### src/rtl/game_state_tx.sv
// rtl/game_state_tx.sv - game state snapshot serializer, 63-byte packet over UART 8N1
//
// Purpose: on an accepted frame_update, registers a snapshot of the game state and
// shifts it out as B0 = 0xA5, B1..B61 payload, B62 = XOR(B1..B61).
// Ports:
//   clock, reset (async, active-low)
//   frame_update, enable        packet request and request gate
//   local_player_ID .. object_grid  game state to snapshot
//   tx                          serial line, idles high
//   busy                        packet in flight
//   frame_sent                  one-cycle pulse at packet end
//   dropped_frames              saturating count of requests made while busy
module game_state_tx #(
    parameter int CLKS_PER_BIT = 868
) (
    input  logic                  clock,
    input  logic                  reset,
    input  logic                  frame_update,
    input  logic                  enable,
    input  logic [1:0]            local_player_ID,
    input  logic [2:0]            game_state,
    input  logic [1:0]            player_direction,
    input  logic [7:0]            time_left,
    input  logic [9:0]            point_total,
    input  logic [8:0]            player_loc_x,
    input  logic [8:0]            player_loc_y,
    input  logic [3:0]            player_state,
    input  logic [7:0][12:0][3:0] object_grid,
    output logic                  tx,
    output logic                  busy,
    output logic                  frame_sent,
    output logic [7:0]            dropped_frames
);

    localparam int CNT_W = $clog2(CLKS_PER_BIT);
    localparam logic [CNT_W-1:0] CNT_LAST  = CNT_W'(CLKS_PER_BIT - 1);
    localparam logic [CNT_W-1:0] CNT_ONE   = CNT_W'(1);
    localparam logic [5:0]       LAST_BYTE = 6'd62;
    localparam logic [5:0]       LAST_SUM  = 6'd61;
    localparam logic [5:0]       FIRST_GRID = 6'd10;
    localparam logic [3:0]       STOP_BIT  = 4'd9;

    typedef enum logic {
        IDLE = 1'b0,
        SEND = 1'b1
    } state_t;

    state_t            state_q, state_d;
    logic              prep_q, prep_d;
    logic [5:0]        byte_idx_q, byte_idx_d;
    logic [3:0]        bit_idx_q, bit_idx_d;
    logic [CNT_W-1:0]  cnt_q, cnt_d;
    logic [7:0]        byte_q, byte_d;
    logic [7:0]        chk_q, chk_d;
    logic              tx_q, tx_d;
    logic              frame_sent_q, frame_sent_d;
    logic [7:0]        dropped_q, dropped_d;

    logic [2:0]        snap_state_q, snap_state_d;
    logic [1:0]        snap_id_q, snap_id_d;
    logic [1:0]        snap_dir_q, snap_dir_d;
    logic [7:0]        snap_time_q, snap_time_d;
    logic [9:0]        snap_points_q, snap_points_d;
    logic [8:0]        snap_x_q, snap_x_d;
    logic [8:0]        snap_y_q, snap_y_d;
    logic [3:0]        snap_pstate_q, snap_pstate_d;
    logic [415:0]      snap_grid_q, snap_grid_d;

    logic [5:0]        load_idx;
    logic [5:0]        grid_k;
    logic [7:0]        grid_pair;
    logic [7:0]        load_byte;

    // Index of the byte that will be loaded at the next byte boundary.
    always_comb begin
        load_idx = prep_q ? 6'd0 : (byte_idx_q + 6'd1);
    end

    // Packet byte mux. The flat grid holds cell n at bits [4n +: 4], so grid byte k
    // covers cells 2k (low nibble of the pair) and 2k+1; swap to put the even cell high.
    always_comb begin
        grid_k = 6'd0;
        if (load_idx >= FIRST_GRID && load_idx <= LAST_SUM) begin
            grid_k = load_idx - FIRST_GRID;
        end
        grid_pair = snap_grid_q[{grid_k, 3'b000} +: 8];
        case (load_idx)
            6'd0:    load_byte = 8'hA5;
            6'd1:    load_byte = {1'b0, snap_state_q, snap_id_q, snap_dir_q};
            6'd2:    load_byte = snap_time_q;
            6'd3:    load_byte = {6'b0, snap_points_q[9:8]};
            6'd4:    load_byte = snap_points_q[7:0];
            6'd5:    load_byte = {7'b0, snap_x_q[8]};
            6'd6:    load_byte = snap_x_q[7:0];
            6'd7:    load_byte = {7'b0, snap_y_q[8]};
            6'd8:    load_byte = snap_y_q[7:0];
            6'd9:    load_byte = {4'b0, snap_pstate_q};
            6'd62:   load_byte = chk_q;
            default: load_byte = {grid_pair[3:0], grid_pair[7:4]};
        endcase
    end

    always_comb begin
        state_d       = state_q;
        prep_d        = prep_q;
        byte_idx_d    = byte_idx_q;
        bit_idx_d     = bit_idx_q;
        cnt_d         = cnt_q;
        byte_d        = byte_q;
        chk_d         = chk_q;
        tx_d          = tx_q;
        frame_sent_d  = 1'b0;
        dropped_d     = dropped_q;
        snap_state_d  = snap_state_q;
        snap_id_d     = snap_id_q;
        snap_dir_d    = snap_dir_q;
        snap_time_d   = snap_time_q;
        snap_points_d = snap_points_q;
        snap_x_d      = snap_x_q;
        snap_y_d      = snap_y_q;
        snap_pstate_d = snap_pstate_q;
        snap_grid_d   = snap_grid_q;

        case (state_q)
            IDLE: begin
                if (frame_update && enable) begin
                    state_d       = SEND;
                    prep_d        = 1'b1;
                    chk_d         = 8'h00;
                    snap_state_d  = game_state;
                    snap_id_d     = local_player_ID;
                    snap_dir_d    = player_direction;
                    snap_time_d   = time_left;
                    snap_points_d = point_total;
                    snap_x_d      = player_loc_x;
                    snap_y_d      = player_loc_y;
                    snap_pstate_d = player_state;
                    snap_grid_d   = object_grid;
                end
            end
            SEND: begin
                if (frame_update && enable && dropped_q != 8'hFF) begin
                    dropped_d = dropped_q + 8'd1;
                end
                if (prep_q) begin
                    // First cycle after acceptance: load the sync byte, start bit begins.
                    prep_d     = 1'b0;
                    byte_idx_d = 6'd0;
                    bit_idx_d  = 4'd0;
                    cnt_d      = '0;
                    byte_d     = load_byte;
                    tx_d       = 1'b0;
                end else if (cnt_q != CNT_LAST) begin
                    cnt_d = cnt_q + CNT_ONE;
                end else begin
                    cnt_d = '0;
                    if (bit_idx_q == STOP_BIT) begin
                        if (byte_idx_q == LAST_BYTE) begin
                            state_d      = IDLE;
                            tx_d         = 1'b1;
                            frame_sent_d = 1'b1;
                        end else begin
                            // Stop bit runs straight into the next start bit.
                            byte_idx_d = load_idx;
                            bit_idx_d  = 4'd0;
                            byte_d     = load_byte;
                            tx_d       = 1'b0;
                            if (load_idx <= LAST_SUM) begin
                                chk_d = chk_q ^ load_byte;
                            end
                        end
                    end else begin
                        bit_idx_d = bit_idx_q + 4'd1;
                        tx_d      = (bit_idx_q == 4'd8) ? 1'b1 : byte_q[bit_idx_q[2:0]];
                    end
                end
            end
            default: state_d = IDLE;
        endcase
    end

    always_ff @(posedge clock or negedge reset) begin
        if (!reset) begin
            state_q       <= IDLE;
            prep_q        <= 1'b0;
            byte_idx_q    <= 6'd0;
            bit_idx_q     <= 4'd0;
            cnt_q         <= '0;
            byte_q        <= 8'h00;
            chk_q         <= 8'h00;
            tx_q          <= 1'b1;
            frame_sent_q  <= 1'b0;
            dropped_q     <= 8'h00;
            snap_state_q  <= 3'd0;
            snap_id_q     <= 2'd0;
            snap_dir_q    <= 2'd0;
            snap_time_q   <= 8'd0;
            snap_points_q <= 10'd0;
            snap_x_q      <= 9'd0;
            snap_y_q      <= 9'd0;
            snap_pstate_q <= 4'd0;
            snap_grid_q   <= '0;
        end else begin
            state_q       <= state_d;
            prep_q        <= prep_d;
            byte_idx_q    <= byte_idx_d;
            bit_idx_q     <= bit_idx_d;
            cnt_q         <= cnt_d;
            byte_q        <= byte_d;
            chk_q         <= chk_d;
            tx_q          <= tx_d;
            frame_sent_q  <= frame_sent_d;
            dropped_q     <= dropped_d;
            snap_state_q  <= snap_state_d;
            snap_id_q     <= snap_id_d;
            snap_dir_q    <= snap_dir_d;
            snap_time_q   <= snap_time_d;
            snap_points_q <= snap_points_d;
            snap_x_q      <= snap_x_d;
            snap_y_q      <= snap_y_d;
            snap_pstate_q <= snap_pstate_d;
            snap_grid_q   <= snap_grid_d;
        end
    end

    assign tx             = tx_q;
    assign busy           = (state_q == SEND);
    assign frame_sent     = frame_sent_q;
    assign dropped_frames = dropped_q;

endmodule

### config.mk
export PLATFORM = asap7
export DESIGN_NAME = game_state_tx
export DESIGN_NICKNAME = d
export VERILOG_FILES = /design/src/rtl/game_state_tx.sv
export SDC_FILE = /design/constraint.sdc
export NUM_CORES = 1
export LEC_CHECK = 0
export BUFFER_PORTS_ARGS = -buffer_cell BUFx3_ASAP7_75t_R
export CAP_MARGIN = 10
export CORE_MARGIN = 1
export CORE_UTILIZATION = 60
export CORNER = BC
export CTS_CLUSTER_SIZE = 28
export DETAILED_ROUTE_END_ITERATION = 10
export GPL_ROUTABILITY_DRIVEN = 0
export PLACE_DENSITY = 0.92
export SLEW_MARGIN = 25
export SYNTH_ARGS = -nofsm -noshare
export SYNTH_HDL_FRONTEND = slang
export SYNTH_SLANG_ARGS = --single-unit
### constraint.sdc
# times in ps, capacitances in fF
create_clock -name clock -period 540 [get_ports clock]
set_input_delay 162 -clock clock [delete_from_list [all_inputs] [get_ports clock]]
set_output_delay 162 -clock clock [all_outputs]
set_load 2 [all_outputs]
==> results of run 1 <==
## cell usage after synthesis, types with 8 or more instances
| library cell | number |
|---|---|
| OAI21x1 | 17 |
| AND4x1 | 9 |
| AOI21x1 | 10 |
| NOR2x1 | 454 |
| OR4x1 | 16 |
| OA22x2 | 21 |
| NAND2x1 | 44 |
| AND2x2 | 50 |
| BUFx3 | 11 |
| OR2x2 | 16 |
| AND3x1 | 162 |
| OA211x2 | 80 |
| AO32x1 | 15 |
| OR3x1 | 72 |
| AO21x1 | 630 |
| INVx1 | 53 |
| BUFx2 | 211 |
| OA21x2 | 93 |
| AO221x1 | 37 |
| DFFASRHQNx1 | 511 |
| OR5x1 | 8 |
| OA222x2 | 10 |
| OA31x2 | 12 |
| XNOR2x2 | 17 |
## stage by stage
stage	setup WS (ps)	utilization, %	area, um^2	power [mW]
finish	65.7	71.3	461	4.32
global route	58.8	71.3	461	4.40
CTS	77.7	71.3	461	4.29
detailed placement	82.4	69.6	450	3.29
global placement	88.6	69.6	450	3.27
floorplan	182	-	413	2.96
## power groups by stage
stage / registers (mW) / clock network (mW) / logic (mW)
6_report: 1.96 / 1.02 / 1.34
5_1_grt: 1.96 / 1.05 / 1.38
4_1_cts: 1.95 / 1.02 / 1.32
3_5_place_dp: 1.97 / 0 / 1.32
3_3_place_gp: 1.97 / 0 / 1.30
2_1_floorplan: 1.90 / 0 / 1.06
## final cells by class
cell class,count,area share (%)
clock inverters,11,0.259
repair buffers,519,10.2
well taps,236,1.49
tie cells,511,4.84
flip-flops and latches,511,42.0
inverters,53,0.502
multi-input cells,1838,38.7
clock buffers,35,2.07
## kinds of logic (layout without fill, tap and decap cells)
| logic type | count (synthesis) | in the layout | share of synthesized area, % |
|---|---|---|---|
| xor+xnor | 23 | 23 | 0.947 |
| simple gates | 843 | 843 | 19.2 |
| compound gates | 972 | 972 | 25.5 |
| flops | 511 | 511 | 49.5 |
| other cells | 1 | 511 | 0.0112 |
| buf+inv | 277 | 618 | 4.85 |
## sequential cells by signal (all words and copies together) (netlist names), 3 cells and up
signal	flops
snap_time_q	8
snap_state_q	3
byte_idx_q	6
snap_pstate_q	4
snap_y_q	9
bit_idx_q	4
snap_x_q	9
chk_q	8
cnt_q	10
dropped_frames	8
snap_points_q	10
snap_grid_q	416
byte_q	8
## final timing paths
| check | slack [ps] | end | from |
|---|---|---|---|
| min in group asynchronous | 76 | snap_grid_q[2]$_DFFE_PN0P_ | reset |
| max | 66 | chk_q[0]$_DFFE_PN0P_ | byte_idx_q[3]$_DFFE_PN0P_ |
| min reg2reg | 40 | byte_q[1]$_DFFE_PN0P_ | byte_q[1]$_DFFE_PN0P_ |
| max reg2reg | 66 | chk_q[0]$_DFFE_PN0P_ | byte_idx_q[3]$_DFFE_PN0P_ |
| min | 40 | byte_q[1]$_DFFE_PN0P_ | byte_q[1]$_DFFE_PN0P_ |
| max in group asynchronous | 313 | snap_grid_q[346]$_DFFE_PN0P_ | reset |
## per-layer routing
layer | wire (um) | up-vias | global-route usage [%]
M5 | 645 | 14 | 5.63
M2 | 3030 | 16199 | 39.2
M1 | - | 10385 | -
M7 | 8 | - | 0.117
M3 | 5200 | 3844 | 32.9
M6 | 9 | 4 | 0
M4 | 2260 | 483 | 7.14
==> summary.md, run 1 <==
| Metric | Value |
|---|---|
| Outcome | finished, violations left |
| Failing checks | slew limit |
| # fillers | 3068 |
| Final Max Tran Viols | 47 |
| Cell row count | 94 |
| Clk Latency, worst-skew pair | 80 ps |
| RSZ-0062 raised after global routing | no |
| CP Data Arrival Time | 534 ps |
| Post-route DRC | 0 |
| Pwr per Cell Area | 9370 nW/um^2 |
| Synth async-reset ratio | 100% |
| P_leak | 232 nW |
| CTS H-tree depth | 1 |
| Seq cells post-synth | 511 |
| Pre-antenna DRT Iters | 5 |
| Max stage delay on crit path | 71 ps |
| Antenna Cells | 0 |
| Clock power share | 23.6% |
| Comb pwr share | 31.1% |
| Leading cell types in the layout, fill and taps excluded | AO21x1, DFFASRHQNx1, TIEHIx1 |
| Area occupied by registers | 194 um^2 |
| Netlist Area Pre-Place | 391 um^2 |
| Port Buf Inserts | 477 |
| Final hold vios | 0 |
| Critical path cell sequence | OR5x2, XOR2x2, AO21x2, NAND2x1, NAND2x1, OA211x2, AOI22x1, OA211x2, XNOR2x2, AND2x4 |
| Fin Setup TNS | 0 ps |
| Critical path depth | 10 |
| Critical Path End Type | flip-flop |
| Cell family with most CP delay | simple AND/OR/NAND/NOR gates |
| Hold WS | 40.4 ps |
| Buf/Inv on CP | 0 |
| Die ar. | 758 um^2 |
| Post-CTS Setup Bufs | 0 |
| Setup Skew | 10.6 ps |
| Clock Path Buffers | 3 |
| Total track usage | 17.1% |
| Power Internal | 2.95 mW |
| 1st-iter DRT viols | 1553 |
| Commonest non-fill, non-tap cell in the layout | AO21x1 |
| Starting Density | 60.4% |
| Hold WC Path Type | flip-flop to flip-flop |
| Highest Clock Rate | 2110 MHz |
| Syn Inst Count | 2627 |
| Layout cell share with drive strength beyond 1 | 25.8% |
| Post-layout net count | 3927 |
| Core Area | 647 um^2 |
| Via-to-Cell Ratio | 8.33 |
| Die width | 27.5 um |
| Number of buffers created by CTS | 26 |
| Leading area contributor after synthesis | DFFASRHQNx1 |
| Area occupied by multi-input gates | 178 um^2 |
| Post-synth cell types | 44 |
| CTS Sinks | 511 |
| CTS Hold Buffers Added | 0 |
| # setup viols final | 0 |
| Yosys Warn Count | 1 |
| WL per Instance | 3.00 um |
| Setup CP Type | flip-flop to flip-flop |
| Detail Route Antenna Nets | 0 |
| CP Launch Type | flip-flop |
| Vias in the first global route | 26665 |
| GR Overflow Total | 0 |
| Slowest stage cell, crit path | DFFASRHQNx1 |
| Post-CTS sizing | 0 |
| CP Data Required Time | 600 ps |
| Measured slew at the worst slew-check pin | 379 ps |
| Slew HR | -18.4% |
| First-pass GRT wire length | 16100 um |
| Clock slew at reported path FFs | 17 ps |
| Final min period | 474 ps |
| Main area contributors after synthesis | DFFASRHQNx1, AO21x1, NOR2x1, BUFx2, AND3x1 |
| HPWL after detailed placement | 8440 um |
| Root buffer cell | BUFx8 |
| Placed Instances | 3667 |
| Area grow syn2layout | 18.0% |
| Max-cap violations | 0 |
| Crit-path max FO | 53 |
| Final wirelength | 11100 um |
| Post-synth top area share | 49.5% |
| Mean post-synth cell area | 0.149 um^2 |
| CTS tree | built |
| Vias | 30929 |
| Fin crit share | 87.8% |
| Hold Path Cell Cnt | 1 |
| Top Ports | 478 |
| Switching Power | 1.37 mW |
| Fin cells | 3714 |
| Die height | 27.5 um |
| Max IR drop VDD | 4.61 mV |
| Sequential Power Share | 45.3% |
| Largest net degree at the start of global routing | 125 |
| Post-synthesis sequential area ratio | 49.5% |
| Most used DFF post-synth | DFFASRHQNx1 |
| Reg2reg path depth | 10 |
| Sw frac | 31.8% |
Power figures use the tool's default switching activity.
==> run 2, diff against run 1 <==
--- a/config.mk
+++ b/config.mk
@@ -5,6 +5,7 @@
 export SDC_FILE = /design/constraint.sdc
 export NUM_CORES = 1
 export LEC_CHECK = 0
+export ABC_AREA = 1
 export BUFFER_PORTS_ARGS = -buffer_cell BUFx3_ASAP7_75t_R
 export CAP_MARGIN = 10
 export CORE_MARGIN = 1
==> summary.md, run 2 <==
| Metric | Value |
|---|---|
| Max stage delay on crit path | 74 ps (+3 ps) |
| Most used DFF post-synth | DFFASRHQNx1 |
| Sequential Power Share | 48.8% (+3.5 points) |
| Final min period | 473 ps (-1.45 ps) |
| Final wirelength | 10300 um (-7.8%) |
| Post-synth top area share | 47.6% (-1.9 points) |
| Yosys Warn Count | 1 (unchanged) |
| Final hold vios | 0 (unchanged) |
| P_leak | 249 nW (+7.1%) |
| Netlist Area Pre-Place | 407 um^2 (+4.0%) |
| Most common cell in the netlist | NOR2x1 |
| HPWL after detailed placement | 7870 um (-6.8%) |
| RSZ-0062 raised after global routing | no |
| Total track usage | 15.4% (-1.7 points) |
| Top cells by count, synth | NOR2x1, AO21x1, DFFASRHQNx1, NAND2x1, AOI21x1 |
| CTS tree | built |
| R2R setup slack | 67 ps (about the same) |
| Worst Setup Slack, final | 67.1 ps (+1.45 ps) |
| GR Overflow Total | 0 (unchanged) |
| Fin crit share | 87.6% (-0.27 points) |
| Seq cells post-synth | 511 (unchanged) |
| Critical path depth | 18 (+8) |
| Via-to-Cell Ratio | 7.49 (-10%) |
| Switching Power | 1.26 mW (-8.5%) |
| CTS Sinks | 511 (unchanged) |
| Top Ports | 478 (unchanged) |
| 1st-iter DRT viols | 912 (-41%) |
| CTS Hold Buffers Added | 0 (unchanged) |
| Clock power share | 26.4% (+2.8 points) |
| Hold WC Path Type | flip-flop to flip-flop |
| Total chip power | 4.05 mW (-6.4%) |
| First-pass GRT wire length | 15400 um (-4.1%) |
| Hold Path Cell Cnt | 1 (unchanged) |
| Die height | 28.0 um (+1.8%) |
| Post-layout net count | 4191 (+6.7%) |
| Critical Path End Type | flip-flop |
| Max FFs per register | 416 (unchanged) |
| Starting Density | 60.4% (about the same) |
| Die width | 28.0 um (+1.8%) |
| Mean post-synth cell area | 0.143 um^2 (-3.8%) |
| Pwr per Cell Area | 8410 nW/um^2 (-10%) |
| Cell row count | 96 (+2.1%) |
| CP Launch Type | flip-flop |
| Post-CTS Setup Bufs | 0 (unchanged) |
| Most used cell, CP | AOI21x1 |
| Regs by FF count | snap_grid_q: 416 flops, cnt_q: 10 flops, snap_points_q: 10 flops |
| Slew HR | 32.1% (+51 points) |
| Core Area | 673 um^2 (+4.1%) |
| Fin Setup TNS | 0 ps (unchanged) |
| Comb pwr share | 24.8% (-6.3 points) |
| Number of buffers created by CTS | 27 (+3.8%) |
| Post-synthesis sequential area ratio | 47.6% (-1.9 points) |
| Sw frac | 31.1% (-0.71 points) |
| CTS H-tree depth | 1 (unchanged) |
| Max IR drop VDD | 4.76 mV (+3.2%) |
| Post-route DRC | 0 (unchanged) |
| Area grow syn2layout | 18.3% |
| Critical path cell sequence | NOR2x2, NAND2x2, INVx3, OAI21x1, NOR2x1, OAI21x1, AOI21x1, BUFx6f, NAND2x1, AOI21x1, AOI21x1, NAND2x1, NAND3x1, AOI21x1, OAI21x1, NAND2x1, AND2x2, NOR2x1 |
| Pre-antenna DRT Iters | 6 (+1) |
| Post-CTS sizing | 0 (unchanged) |
| Largest net degree at the start of global routing | 112 (-10%) |
| Setup Skew | 13.9 ps (+3.27 ps) |
| Clock slew at reported path FFs | 15 ps (-2 ps) |
| Leading area contributor after synthesis | DFFASRHQNx1 |
| CP Data Arrival Time | 530 ps (-4 ps) |
| Reg2reg path depth | 18 (+8) |
| Post-synth cell types | 42 (-4.5%) |
| Setup CP Type | flip-flop to flip-flop |
| Highest Clock Rate | 2110 MHz (+0.31%) |
| Hold WS | 39.7 ps (-0.740 ps) |
| Biggest register | snap_grid_q |
| Antenna Cells | 0 (unchanged) |
| Leading cell types in the layout, fill and taps excluded | NOR2x1, AO21x1, BUFx3 |
| Port Buf Inserts | 477 (unchanged) |
| Main area contributors after synthesis | DFFASRHQNx1, NOR2x1, AO21x1, AOI21x1, NAND2x1 |
| Layout cell share with drive strength beyond 1 | 20.2% (-5.6 points) |
| Detail Route Antenna Nets | 0 (unchanged) |
| Dpl ws | 87.4 ps (+5.06 ps) |
| Vias in the first global route | 26823 (+0.59%) |
| Outcome | completed |
| Commonest non-fill, non-tap cell in the layout | NOR2x1 |
| WL per Instance | 2.58 um (-14%) |
| Die ar. | 786 um^2 (+3.7%) |
| CP Data Required Time | 597 ps (-3 ps) |
| Buf/Inv on CP | 2 (+2) |
| Cell family with most CP delay | simple AND/OR/NAND/NOR gates |
| Power Internal | 2.79 mW (-5.4%) |
| Crit-path max FO | 40 (-25%) |
| Clk Latency, worst-skew pair | 84 ps (+4 ps) |
| Vias | 29845 (-3.5%) |
| Max-cap violations | 0 (unchanged) |
| Clock Path Buffers | 3 (unchanged) |
| Final Max Tran Viols | 0 (-100%) |
| # setup viols final | 0 (unchanged) |
| Syn Inst Count | 2839 (+8.1%) |
| Synth async-reset ratio | 100% (unchanged) |
| Root buffer cell | BUFx8 |
| Slowest stage cell, crit path | DFFASRHQNx1 |
| Measured slew at the worst slew-check pin | 217 ps (-162 ps) |
==> run 2: cell count changes after synthesis, sizes merged, moves of 100 or more <==
cell,previous run,this run
AOI21,10,209
AO21,633,533
OAI21,17,128
NOR2,454,654
NAND2,44,263
AND3,162,29
==> run 2: final cells by class <==
class	instances	area (um^2)
inverters	116	5.31
clock inverters	11	1.37
fillers	3251	192
clock buffers	37	10.1
well taps	241	7.03
repair buffers	541	49.6
flip-flops and latches	511	194
tie cells	511	22.4
multi-input cells	2016	192
==> run 2: stage by stage <==
| stage | cells | instance area [um^2] | utilization [%] |
|---|---|---|---|
| after detailed placement | 3936 | 470 | 69.8 |
| after CTS | 3984 | 481 | 71.5 |
| final | 3984 | 481 | 71.5 |
| after global routing | 3984 | 481 | 71.5 |
| after global placement | 3936 | 470 | 69.8 |
| after floorplan | 3349 | 429 | - |
==> run 2: worst reg2reg max path, stage delays in order, from the launching register on <==
cell,delay (ps)
DFFASRHQNx1,74
NOR2x2,32
NAND2x2,18
INVx3,10
OAI21x1,21
NOR2x1,24
OAI21x1,23
AOI21x1,45
BUFx6f,46
NAND2x1,40
AOI21x1,13
AOI21x1,16
NAND2x1,13
NAND3x1,14
AOI21x1,12
OAI21x1,15
NAND2x1,11
AND2x2,19
NOR2x1,7
==> run 2: final timing paths <==
path                                                    start                            end
worst max-delay path                byte_idx_q[0]$_DFFE_PN0P_           chk_q[4]$_DFFE_PN0P_
worst min-delay path            dropped_frames[5]$_DFFE_PN0P_  dropped_frames[5]$_DFFE_PN0P_
worst max register to register      byte_idx_q[0]$_DFFE_PN0P_           chk_q[4]$_DFFE_PN0P_
worst min register to register  dropped_frames[5]$_DFFE_PN0P_  dropped_frames[5]$_DFFE_PN0P_
max in group asynchronous                               reset   snap_grid_q[102]$_DFFE_PN0P_
min in group asynchronous                               reset   snap_pstate_q[3]$_DFFE_PN0P_
==> run 2: power groups by stage <==
stage          clock (mW)  combinational, mW  sequential [mW]
2_1_floorplan           0              0.773             1.95
3_3_place_gp            0              0.979             2.00
3_5_place_dp            0              0.994             2.00
4_1_cts              1.07              0.998             1.97
5_1_grt              1.11               1.05             1.99
6_report             1.07               1.01             1.98
==> run 2: logic make-up after synthesis <==
| family | count (synthesis) | synth area share (%) |
|---|---|---|
| AND/OR/NAND/NOR | 1074 | 23.7 |
| AO/OA/AOI/OAI | 935 | 23.1 |
| flip-flops | 511 | 47.6 |
| buffers and inverters | 311 | 5.25 |
| XOR/XNOR | 7 | 0.276 |
| other | 1 | 0.0108 |
==> run 2: routing by layer <==
metal  wire length, um  track usage (%)
M2                3050             35.2
M3                5140             31.9
M4                1540             4.17
M5                 536             4.58
M6                   3                0
M7                   0                0
==> run 3, diff against run 2 <==
--- a/config.mk
+++ b/config.mk
@@ -15,6 +15,7 @@
 export DETAILED_ROUTE_END_ITERATION = 10
 export GPL_ROUTABILITY_DRIVEN = 0
 export PLACE_DENSITY = 0.92
+export RECOVER_POWER = 50
 export SLEW_MARGIN = 25
 export SYNTH_ARGS = -nofsm -noshare
 export SYNTH_HDL_FRONTEND = slang
==> summary.md, run 3 (same netlist as run 2, synthesis figures left out) <==
| Metric | Value |
|---|---|
| Cell area after placement | 470 um^2 (unchanged) |
| Highest Clock Rate | 2000 MHz (-5.5%) |
| Crit-path max FO | 111 (+180%) |
| Switching Power | 1.26 mW (about the same) |
| Die ar. | 786 um^2 (unchanged) |
| # setup viols final | 0 (unchanged) |
| CTS Hold Buffers Added | 0 (unchanged) |
| Failing checks | capacitance limit, slew limit |
| Vias in the first global route | 26823 (unchanged) |
| Setup Skew | 13.1 ps (-0.770 ps) |
| Clock power share | 26.4% (about the same) |
| HPWL after detailed placement | 7870 um (unchanged) |
| WL per Instance | 2.58 um (about the same) |
| CTS tree | built |
| Max IR drop VDD | 4.76 mV (about the same) |
| Setup CP Type | input pin to flip-flop |
| Number of buffers created by CTS | 27 (unchanged) |
| Pre-antenna DRT Iters | 6 (unchanged) |
| Commonest non-fill, non-tap cell in the layout | NOR2x1 |
| Fin crit share | 92.6% (+5.1 points) |
| GR Overflow Total | 0 (unchanged) |
| Final Max Tran Viols | 112 (+112) |
| CP Launch Type | input pin |
| Power Internal | 2.79 mW (about the same) |
| Final wirelength | 10300 um (about the same) |
| Die height | 28.0 um (unchanged) |
| Comb pwr share | 24.8% (about the same) |
| CTS H-tree depth | 1 (unchanged) |
| Antenna Cells | 0 (unchanged) |
| Die width | 28.0 um (unchanged) |
| Root buffer cell | BUFx8 |
| # fillers | 3264 (+0.40%) |
| Pwr per Cell Area | 8430 nW/um^2 (+0.19%) |
| Clock slew at reported path FFs | 14 ps (about the same) |
| Outcome | finished, violations left |
| Core Area | 673 um^2 (unchanged) |
| Largest net degree at the start of global routing | 112 (unchanged) |
| M2 wire length | 3050 um (-0.29%) |
| Biggest register | snap_grid_q |
| Slew HR | -52.4% (-85 points) |
| M4 routed WL | 1540 um (about the same) |
| Via-to-Cell Ratio | 7.45 (-0.59%) |
| Starting Density | 60.4% (unchanged) |
| Max-cap violations | 1 (+1) |
| Port Buf Inserts | 477 (unchanged) |
| Max FFs per register | 416 (unchanged) |
| Critical Path End Type | flip-flop |
| CP Data Required Time | 608 ps (+11 ps) |
| Area grow syn2layout | 18.2% |
| Total track usage | 15.4% (unchanged) |
| Regs by FF count | snap_grid_q: 416 flops, cnt_q: 10 flops, snap_points_q: 10 flops |
| Sequential Power Share | 48.9% (about the same) |
| Measured slew at the worst slew-check pin | 488 ps (+270 ps) |
| Finished Cell Area | 481 um^2 (-0.13%) |
| Fin Setup TNS | 0 ps (unchanged) |
| First-pass GRT wire length | 15400 um (unchanged) |
| Hold WC Path Type | flip-flop to flip-flop |
| Top Ports | 478 (unchanged) |
| Final hold vios | 0 (unchanged) |
| Sw frac | 31.1% (about the same) |
| CP Data Arrival Time | 568 ps (+38 ps) |
| Final min period | 500 ps (+27.3 ps) |
| Post-layout net count | 4191 (unchanged) |
| Vias | 29670 (-0.59%) |
| Post-CTS Setup Bufs | 0 (unchanged) |
| Post-route DRC | 0 (unchanged) |
| Leading cell types in the layout, fill and taps excluded | NOR2x1, AO21x1, DFFASRHQNx1, TIEHIx1, BUFx3 |
| Cell row count | 96 (unchanged) |
| RSZ-0062 raised after global routing | no |
| Post-CTS sizing | 0 (unchanged) |
| CTS Sinks | 511 (unchanged) |
| P_leak | 248 nW (-0.28%) |
| M3 Wirelength | 5140 um (about the same) |
| Clock Path Buffers | 3 (unchanged) |
| Clk Latency, worst-skew pair | 82 ps (-2 ps) |
| Detail Route Antenna Nets | 0 (unchanged) |
| Layout cell share with drive strength beyond 1 | 20.2% (-0.027 points) |
| 1st-iter DRT viols | 980 (+7.5%) |
-- run 3: per-stage QoR --
step                      utilization (%)  instances  hold slack [ps]  setup slack, ps  total power, mW
after floorplan                         -       3349             37.9              189             2.73
after global routing                 71.4       3984             41.2             50.8             4.14
after global placement               69.8       3936             40.0             96.4             2.97
after CTS                            71.5       3984             40.1             79.6             4.04
final                                71.4       3984             39.7             39.8             4.05
after detailed placement             69.8       3936             39.9             87.4             2.99
-- run 3: worst paths after layout --
kind	start	endpoint	slack, ps	cells after the start
worst max-delay path	frame_update	snap_grid_q[112]$_DFFE_PN0P_	40	5
worst min-delay path	dropped_frames[5]$_DFFE_PN0P_	dropped_frames[5]$_DFFE_PN0P_	40	1
worst max register to register	byte_idx_q[0]$_DFFE_PN0P_	chk_q[4]$_DFFE_PN0P_	68	18
worst min register to register	dropped_frames[5]$_DFFE_PN0P_	dropped_frames[5]$_DFFE_PN0P_	40	1
max in group asynchronous	reset	snap_grid_q[102]$_DFFE_PN0P_	165	2
min in group asynchronous	reset	snap_pstate_q[3]$_DFFE_PN0P_	132	1
-- run 3: area by class of cell --
type,count,area [um^2],area share [%]
clock buffers,37,10.1,2.09
clock inverters,11,1.37,0.285
inverters,116,5.31,1.10
multi-input cells,2016,192,39.9
flip-flops and latches,511,194,40.3
well taps,241,7.03,1.46
tie cells,511,22.4,4.65
repair buffers,541,49.1,10.2
-- run 3: metal layers --
| layer | GRT usage [%] | vias up | share of wire [%] |
|---|---|---|---|
| M7 | 0 | - | 0.029 |
| M6 | 0 | 2 | 0.019 |
| M2 | 35.2 | 15940 | 30 |
| M3 | 31.9 | 2763 | 50 |
| M1 | - | 10547 | - |
| M4 | 4.17 | 410 | 15 |
| M5 | 4.58 | 8 | 5.2 |
-- run 3: power groups by stage --
stage / Sequential [mW] / Clock [mW] / Combinational [mW]
2_1_floorplan: 1.95 / 0 / 0.773
3_3_place_gp: 2.00 / 0 / 0.979
3_5_place_dp: 2.00 / 0 / 0.994
4_1_cts: 1.97 / 1.07 / 0.998
5_1_grt: 1.99 / 1.11 / 1.04
6_report: 1.98 / 1.07 / 1.00
-- run 3: worst max-delay path, stage by stage --
cell and delay [ps]:
BUFx2 12, AND3x1 195, BUFx24 70, NOR2x1 20, AO21x1 20
